## src/rtl/instr_stream_encoder.sv

```systemverilog
// instr_stream_encoder: packs decoded instruction fields into 16-bit words and
// streams them, with consecutive addresses, to an instruction-memory write port.
//
// Handshake: a bundle moves on in_valid & in_ready, a word moves on
// out_valid & out_ready; while out_valid is high and out_ready is low the
// out_data/out_addr/out_last outputs are held unchanged.
module instr_stream_encoder #(
  parameter int ADDR_W = 16
) (
  input  logic              clk,
  input  logic              reset_n,
  input  logic              in_valid,
  output logic              in_ready,
  input  logic [2:0]        in_group,
  input  logic [5:0]        in_opcode,
  input  logic [3:0]        in_ra,
  input  logic [3:0]        in_rb,
  input  logic [2:0]        in_rc,
  input  logic [15:0]       in_imm,
  input  logic              in_ra_pair,
  input  logic              in_rb_pair,
  input  logic              load_addr,
  input  logic [ADDR_W-1:0] load_value,
  output logic              out_valid,
  input  logic              out_ready,
  output logic [ADDR_W-1:0] out_addr,
  output logic [15:0]       out_data,
  output logic              out_last,
  output logic              err_group,
  output logic [1:0]        dbg_state
);

  typedef enum logic [1:0] {
    EMPTY = 2'd0,  // no word held
    W0    = 2'd1,  // single word, or first word of a g5 pair, held
    W1    = 2'd2   // g5 immediate word held
  } state_t;

  state_t            state_q, state_d;
  logic              g5_pending_q, g5_pending_d;
  logic [15:0]       imm_q, imm_d;
  logic              out_valid_q, out_valid_d;
  logic [ADDR_W-1:0] addr_q, addr_d;
  logic [15:0]       data_q, data_d;
  logic              last_q, last_d;
  logic              err_q, err_d;

  logic [3:0]  ra_f;
  logic [3:0]  rb_f;
  logic [15:0] word0;
  logic        known;
  logic        accept;
  logic        transfer;

  // Field encoding of the presented bundle (pair indices drop bit 3).
  always_comb begin
    ra_f  = in_ra_pair ? {in_ra[2:0], 1'b0} : in_ra;
    rb_f  = in_rb_pair ? {in_rb[2:0], 1'b0} : in_rb;
    word0 = 16'h0000;
    known = 1'b1;
    case (in_group)
      3'd1:    word0 = {1'b0, in_opcode[2:0], ra_f, in_imm[7:0]};
      3'd2:    word0 = {2'b10, in_opcode, ra_f, rb_f};
      3'd3:    word0 = {4'b1100, in_opcode[1:0], in_ra, in_rb[2:0], in_rc};
      3'd4:    word0 = {4'b1101, in_opcode[3:0], in_imm[7:0]};
      3'd5:    word0 = {4'b1110, 2'b00, in_opcode[2:0], ra_f, in_rb[2:0]};
      default: known = 1'b0;
    endcase
  end

  // Input acceptance: a new bundle may enter whenever the held word is the
  // last one of its instruction and is leaving this cycle.
  always_comb begin
    in_ready = (state_q == EMPTY) ||
               ((state_q == W0) && out_ready && !g5_pending_q) ||
               ((state_q == W1) && out_ready);
    accept   = in_valid && in_ready;
    transfer = out_valid_q && out_ready;
  end

  // Next-state and registered-output computation.
  always_comb begin
    state_d      = state_q;
    g5_pending_d = g5_pending_q;
    imm_d        = imm_q;
    out_valid_d  = out_valid_q;
    addr_d       = addr_q;
    data_d       = data_q;
    last_d       = last_q;
    err_d        = 1'b0;

    if (transfer) begin
      addr_d = addr_q + {{(ADDR_W-1){1'b0}}, 1'b1};
      if ((state_q == W0) && g5_pending_q) begin
        state_d      = W1;
        g5_pending_d = 1'b0;
        data_d       = imm_q;
        last_d       = 1'b1;
      end else begin
        state_d     = EMPTY;
        out_valid_d = 1'b0;
        last_d      = 1'b0;
      end
    end

    if (accept) begin
      if (known) begin
        state_d      = W0;
        out_valid_d  = 1'b1;
        data_d       = word0;
        last_d       = (in_group != 3'd5);
        g5_pending_d = (in_group == 3'd5);
        imm_d        = in_imm;
      end else begin
        err_d = 1'b1;
      end
    end else if ((state_q == EMPTY) && load_addr) begin
      addr_d = load_value;
    end
  end

  // State and output registers.
  always_ff @(posedge clk or negedge reset_n) begin
    if (!reset_n) begin
      state_q      <= EMPTY;
      g5_pending_q <= 1'b0;
      imm_q        <= 16'h0000;
      out_valid_q  <= 1'b0;
      addr_q       <= '0;
      data_q       <= 16'h0000;
      last_q       <= 1'b0;
      err_q        <= 1'b0;
    end else begin
      state_q      <= state_d;
      g5_pending_q <= g5_pending_d;
      imm_q        <= imm_d;
      out_valid_q  <= out_valid_d;
      addr_q       <= addr_d;
      data_q       <= data_d;
      last_q       <= last_d;
      err_q        <= err_d;
    end
  end

  assign out_valid = out_valid_q;
  assign out_addr  = addr_q;
  assign out_data  = data_q;
  assign out_last  = last_q;
  assign err_group = err_q;
  assign dbg_state = state_q;

endmodule

```

## config.mk

```make
export PLATFORM = ihp-sg13g2
export DESIGN_NAME = instr_stream_encoder
export DESIGN_NICKNAME = d
export VERILOG_FILES = /design/src/rtl/instr_stream_encoder.sv
export SDC_FILE = /design/constraint.sdc
export NUM_CORES = 1
export LEC_CHECK = 0
export BUFFER_PORTS_ARGS = -buffer_cell sg13g2_buf_4
export CORE_MARGIN = 18
export CORE_UTILIZATION = 45
export DETAILED_ROUTE_END_ITERATION = 12
export PLACE_DENSITY = 0.71
export SLEW_MARGIN = 20
export SYNTH_ARGS = -nofsm -noshare
export SYNTH_HDL_FRONTEND = slang
export SYNTH_SLANG_ARGS = --single-unit
```

## constraint.sdc

```tcl
create_clock -name clk -period 2.64 [get_ports clk]
set_clock_uncertainty 0.15 [all_clocks]
set_input_delay 0.132 -clock clk [delete_from_list [all_inputs] [get_ports clk]]
set_output_delay 0.132 -clock clk [all_outputs]
set_load 0.01 [all_outputs]
```

==> results of run 1 <==
synth_stat cells, types with 9 or more instances:
| cell | number |
|---|---|
| sg13g2_a21o_1 | 14 |
| sg13g2_a21oi_1 | 18 |
| sg13g2_a221oi_1 | 9 |
| sg13g2_buf_1 | 16 |
| sg13g2_dfrbpq_1 | 54 |
| sg13g2_inv_1 | 13 |
| sg13g2_mux2_1 | 45 |
| sg13g2_nand2_1 | 34 |
| sg13g2_nand2b_1 | 10 |
| sg13g2_nor2b_1 | 10 |
| sg13g2_o21ai_1 | 35 |
power by group:
part	switching, W	internal (W)
sequential	0.000185	0.00163
clock	0.000175	0.000128
combinational	0.000392	0.000644
final cells by class:
cell class,instances,area (sq um),area share [%]
multi-input combinational,236,2720,34.7
clock inverter,2,10.9,0.139
timing repair buffer,166,2260,28.8
sequential,54,2650,33.8
inverter,13,70.8,0.904
clock buffer,9,131,1.67
flip-flops by register name, indices dropped and copies added, names as in the netlist:
register      cells
dbg_state         2
err_group         1
g5_pending_q      1
imm_q            16
out_addr         16
out_data         16
out_last          1
out_valid         1
cells by family (layout without fill, tap and decap cells):
| family | Yosys count | in the layout | synth area share, % |
|---|---|---|---|
| AND/OR/NAND/NOR | 92 | 92 | 14.4 |
| multiplexers | 45 | 45 | 14.7 |
| XOR/XNOR | 16 | 16 | 4.17 |
| flip-flops | 54 | 54 | 47.5 |
| AO/OA/AOI/OAI | 83 | 83 | 15.5 |
| buffers and inverters | 31 | 190 | 3.68 |
through the flow:
step                      util, %  hold slack (ps)  cell area (sq um)
after CTS                    64.3             1.37               7810
after global routing         64.4             5.95               7830
final                        64.4             23.1               7830
after global placement       58.0              142               7050
after floorplan                 -             77.6               5570
after detailed placement     58.0              145               7050
per-layer routing:
layer / up-vias / track usage (%) / routed length, um
Metal2: 1322 / 20.4 / 6690
Metal1: 1500 / - / -
Metal5: - / 0 / 0
Metal3: 74 / 13.0 / 5930
Metal4: 0 / 0 / 290
cells in the final DEF, fill, tap and decap left out:
master	synthesis	layout
sg13g2_a21o_1	14	14
sg13g2_a21oi_1	18	18
sg13g2_a221oi_1	9	9
sg13g2_a22oi_1	7	7
sg13g2_and2_1	2	2
sg13g2_and4_1	2	2
sg13g2_buf_1	16	31
sg13g2_buf_4	0	105
sg13g2_dfrbpq_1	54	54
sg13g2_dlygate4sd3_1	0	39
sg13g2_inv_1	13	15
sg13g2_mux2_1	45	45
sg13g2_nand2_1	34	34
sg13g2_nand2b_1	10	10
sg13g2_nand3_1	7	7
sg13g2_nand3b_1	2	2
sg13g2_nand4_1	4	4
sg13g2_nor2_1	8	8
sg13g2_nor2b_1	10	10
sg13g2_nor3_1	8	8
sg13g2_nor4_1	1	1
sg13g2_nor4_2	1	1
sg13g2_o21ai_1	35	35
sg13g2_or2_1	2	2
sg13g2_or3_1	1	1
sg13g2_xnor2_1	8	8
sg13g2_xor2_1	8	8
worst max-delay path: stages:
cell and delay, ps:
sg13g2_dlygate4sd3_1 360, sg13g2_buf_4 110, sg13g2_nand2_1 130, sg13g2_nor3_1 390
sg13g2_buf_1 340, sg13g2_mux2_1 220, sg13g2_a21o_1 120
repair_timing:
action | 4_1_cts | 5_1_grt
hold buffers | 38 | 1
endpoints found under the setup margin | 0 | 0
endpoints found under the hold margin | 39 | 1
gates resized for setup | 0 | 0
setup buffers | 0 | 0
final timing paths:
path	end	from	cells past startpoint	slack (ps)
worst min-delay path	out_data[13]	in_opcode[5]	4	20
worst max-delay path	out_data[6]	out_ready	7	820
worst max register to register	out_addr[14]	out_addr[0]	5	930
worst min register to register	imm_q[4]	imm_q[4]	1	170
max in group asynchronous	out_addr[4]	reset_n	5	1210
min in group asynchronous	out_data[2]	reset_n	2	290
==> run_results.csv, run 1 <==
group,metric,value,unit
route,route.detailed.wl_per_inst,26.9,um
timing,finalHoldViolCount,0,
placed_design,dpl_worst_slack,925,ps
logic_synthesis,average_size_of_a_mapped_cell,17.3,sq um
clocking,clock-sinks,54,
timing,achievable-frequency,550,MHz
grt,grt_max_degree,9,
logic_synthesis,post_synth_main_area_contributors,"sg13g2_dfrbpq_1, sg13g2_mux2_1, sg13g2_o21ai_1",
grt,grt_antenna_before_repair,0,
logic_synthesis,netlist-cell-type-count,26,
die,placementRows,29,
setup_path,worstSetupStartpointType,"input pin",
die,horiz_die_dim,147,um
die,io-pin-count,97,
route,detail_route.drc_violations,0,
clocking,numCtsBuffers,9,
worst_hold_path,hold_path.class,"input pin to register",
logic_synthesis,postSynthRegisterBits,54,
outcome,run_status,"complete, no violations",
logic_synthesis,synthesis.instances,321,
grt,overflow,0,
route,ant_nets,0,
die,start_util,45.8,%
clocking,clk_pin_slew_worst_paths,50,ps
setup_path,worst_ep_required_time,2620,ps
setup_path,timing.setup.critical_path_class,"input pin to register",
route,drt_iter0_drc,192,
clocking,clk_latency,240,ps
die,die_area,21700,sq um
final_layout,syn2layout_area_growth,40.6,%
logic_synthesis,syn-num-nets,380,
placed_design,dp_hpwl,9.94,mm
logic_synthesis,post_synth_instance_area,5570,sq um
final_layout,number_of_fill_cells,578,
die,n_tap_cell,0,
setup_path,worst_ep_arrival_time,1800,ps
final_layout,final_cells,480,
grt,wire_length_of_the_first_global_routing_pass,19.7,mm
setup_path,worstSetupEndpointType,"register",
grt,first_global_vias,2994,
timing,finalSetupViolCount,0,
timing,max_slew_vio_count,0,
timing,worst_pin_slew,526,ps
final_layout,finalNetCount,539,
logic_synthesis,yosys.area.top_type_share,47.5,%
placed_design,placed_cells_incl_taps,430,
clocking,cts_tree,"built",
timing,timing.final.ws_setup,823,ps
logic_synthesis,ys.flop_type,"sg13g2_dfrbpq_1",
timing,accumulated_negative_setup_slack,0,ps
pwr,power,0.00315,W
timing,unrepaired_setup_endpoints_after_global_routing,"no",
pwr,cellLeakagePower,339,nW
route,route.detailed.vias_per_inst,6.03,
logic_synthesis,synth-warning-count,1,
placed_design,port_buffers,96,
route,routed_wl,12.9,mm
timing,timing.final.crit_period,1820,ps
logic_synthesis,yosysTopAreaCell,"sg13g2_dfrbpq_1",
clocking,clock_path_buffers,2,
run,max_cap_violations,0,
timing,finalCritPeriodShare,68.8,%
final_layout,final_layout_size_suffix_gt1_share,22.1,%
logic_synthesis,sequential_element_share_of_the_synthesized_area,47.5,%
final_layout,num_antenna_cells,0,
setup_path,cp_max_fo,8,
die,floorplan.core_area,12200,sq um
timing,max-slew-margin-rel,79.0,%
pwr,irDropWorstVdd,5020,uV
pwr,power_per_cell_area,402,nW/um^2
route,drt-pass1-iter-count,4,
clocking,ctsHtreeMaxLevel,3,
timing,drv_fanout,0,
clocking,cts.root.buffer_cell,"sg13g2_buf_4",
route,via_count,2896,
placed_design,gp_routability_congestion,0.537,
grt,grt.total_usage,8.12,%
die,die_y,147,um
Power figures use the tool's default switching activity.
==> run 2, diff against run 1 <==
--- a/config.mk
+++ b/config.mk
@@ -9,7 +9,7 @@
 export CORE_MARGIN = 18
 export CORE_UTILIZATION = 45
 export DETAILED_ROUTE_END_ITERATION = 12
-export PLACE_DENSITY = 0.71
+export PLACE_DENSITY = 0.74
 export SLEW_MARGIN = 20
 export SYNTH_ARGS = -nofsm -noshare
 export SYNTH_HDL_FRONTEND = slang
==> constraint.sdc (replaced) <==
create_clock -name clk -period 1.49 [get_ports clk]
set_clock_uncertainty 0.15 [all_clocks]
set_input_delay 0.0745 -clock clk [delete_from_list [all_inputs] [get_ports clk]]
set_output_delay 0.0745 -clock clk [all_outputs]
set_load 0.01 [all_outputs]
==> run 2 against run 1 <==
Against the previous run: cell area rose by 3.5%; non-clock buffer count rose by 20; die area did not move; sequential share of layout area fell by 1.1 points; sequential power rose by 78%; worst hold slack got worse by 9.1 ps; first-iteration DRC count rose by 2.1%; count of clock-buffer cells in the layout did not move; highest routed layer unchanged; cell count rose by 4.2%; power rose by 81%; global-route usage rose by 0.33 points.
==> run_results.csv, run 2 (synthesis gave the netlist of run 1 again) <==
group,metric,value,unit
setup_path,cell_family_contributing_the_most_delay_on_the_critical_path,"buffers and inverters",
setup_path,worst_ep_arrival_time,1420,ps
clocking,clk_pin_slew_worst_paths,50,ps
setup_path,worstSetupEndpointType,"register",
pwr,sequentialPowerShare,56.6,%
setup_path,critical-path-max-stage-delay,350,ps
pwr,cellLeakagePower,322,nW
final_layout,final_layout_size_suffix_gt1_share,23.6,%
grt,grt_max_degree,9,
die,die_area,21700,sq um
grt,grt.total_usage,8.46,%
final_layout,number_of_fill_cells,586,
pwr,total_switching_power,0.00139,W
timing,drv_fanout,0,
final_layout,utilization,66.7,%
clocking,numCtsBuffers,9,
timing,max-slew-margin-rel,87.8,%
grt,wire_length_of_the_first_global_routing_pass,20.6,mm
setup_path,worst_ep_required_time,1460,ps
worst_hold_path,hold_path.class,"input pin to register",
die,floorplan.core_area,12200,sq um
placed_design,dp_hpwl,10.3,mm
pwr,power_per_cell_area,702,nW/um^2
die,n_tap_cell,0,
grt,overflow,0,
placed_design,dpl-instance-area,7210,sq um
timing,accumulated_negative_setup_slack,0,ps
die,io-pin-count,97,
placed_design,port_buffers,96,
setup_path,timing.setup.critical_path_class,"input pin to register",
outcome,run_status,"complete, no violations",
run,max_cap_violations,0,
route,drt_iter0_drc,196,
pwr,power_frac_clock,9.4,%
clocking,cts.root.buffer_cell,"sg13g2_buf_4",
clocking,clock_path_buffers,2,
timing,timing.final.ws_setup,42.6,ps
final_layout,num_antenna_cells,0,
timing,timing.final.crit_period,1450,ps
clocking,clk_latency,240,ps
setup_path,cp.buffers_inverters,3,
grt,grt_antenna_before_repair,0,
setup_path,slowest_stage,"sg13g2_dlygate4sd3_1",
final_layout,mostFrequentLayoutCell,"sg13g2_buf_4",
final_layout,finalNetCount,559,
route,route.detailed.wl_per_inst,26.7,um
route,ant_nets,0,
setup_path,critical-path-top-cell-by-count,"sg13g2_nand4_1",
timing,finalCritPeriodShare,97.1,%
timing,achievable-frequency,691,MHz
pwr,power.share.switching,24.5,%
route,drt-pass1-iter-count,6,
grt,first_global_vias,3173,
route,routed_wl,13.3,mm
final_layout,finalInstanceArea,8100,sq um
setup_path,worstSetupStartpointType,"input pin",
final_layout,syn2layout_area_growth,45.6,%
die,start_util,45.8,%
final_layout,mostFrequentLayoutCells,"sg13g2_buf_4, sg13g2_dfrbpq_1, sg13g2_mux2_1, sg13g2_dlygate4sd3_1, sg13g2_o21ai_1",
route,via_count,3013,
timing,worst_pin_slew,305,ps
clocking,ctsResizeCount,0,
placed_design,dpl_worst_slack,54.5,ps
timing,finalHoldViolCount,0,
die,placementRows,29,
setup_path,path_cells,"dlygate4sd3_1 > buf_4 > nand4_1 > buf_1 > nor3_1 > nand4_1 > xor2_1 > o21ai_1",
clocking,cts_tree,"built",
route,route.detailed.vias_per_inst,6.03,
timing,max_slew_vio_count,0,
die,horiz_die_dim,147,um
pwr,power_report.internal_total,0.00429,W
clocking,ctsHtreeMaxLevel,3,
pwr,irDropWorstVdd,6760,uV
placed_design,gp_routability_congestion,0.547,
clocking,clock-sinks,54,
route,detail_route.drc_violations,0,
pwr,power_frac_comb,34.0,%
timing,finalSetupViolCount,0,
setup_path,cp_max_fo,6,
die,die_y,147,um
-- run 2: cell count changes in the layout (fill, tap and decap cells not counted), sizes merged --
cell	change
buf	+14
dlygate4sd3	+6
-- run 2: per-stage QoR --
step / power, W / hold WS (ps) / cells
floorplan: 0.00408 / 20.1 / 321
global placement: 0.00503 / 83.4 / 442
detailed placement: 0.00509 / 88.0 / 442
CTS: 0.00571 / 6.41 / 498
global route: 0.00599 / 17.2 / 500
finish: 0.00569 / 14.0 / 500
-- run 2: timing repair --
item / CTS / global route
setup endpoints to repair: 0 / 5
hold endpoints to repair: 47 / 0
hold buffers: 45 / 0
setup buffers: 0 / 2
-- run 2: per-layer routing --
layer | up-vias | routed length (um) | track usage [%]
Metal2 | 1411 | 6930 | 21.3
Metal3 | 63 | 6110 | 13.3
Metal4 | 0 | 287 | 0.257
Metal1 | 1539 | - | -
Metal5 | - | 0 | 0
-- run 2: worst min-delay path: cells and delay by family --
kind	cells	cell delay [ps]
AOI/OAI and AO/OA	2	150
buffers and inverters	1	80
and+or+nand+nor	1	70
-- run 2: final cells by class --
type / instances / area (sq um) / share of cell area [%]
Clock buffer: 9 / 131 / 1.61
Multi-Input combinational cell: 236 / 2720 / 33.5
Sequential cell: 54 / 2650 / 32.6
Timing Repair Buffer: 186 / 2530 / 31.2
Clock inverter: 2 / 10.9 / 0.134
Inverter: 13 / 70.8 / 0.873
-- run 2: path summary, 6_finish.rpt --
check | endpoint | slack, ps | depth (start not counted) | startpoint
worst min register to register | imm_q[15] | 170 | 1 | imm_q[15]
max in group asynchronous | dbg_state[0] | 500 | 4 | reset_n
worst min-delay path | out_data[14] | 10 | 4 | in_group[2]
worst max register to register | out_addr[15] | 60 | 6 | out_valid
min in group asynchronous | out_data[11] | 260 | 2 | reset_n
worst max-delay path | out_addr[15] | 40 | 8 | out_ready
-- run 2: power groups by stage --
stage | sequential, W | clock (W) | combinational (W)
2_1_floorplan | 0.00323 | 0 | 0.000848
3_3_place_gp | 0.00321 | 0 | 0.00181
3_5_place_dp | 0.00324 | 0 | 0.00185
4_1_cts | 0.00321 | 0.000548 | 0.00194
5_1_grt | 0.00328 | 0.000609 | 0.00210
6_report | 0.00322 | 0.000537 | 0.00193
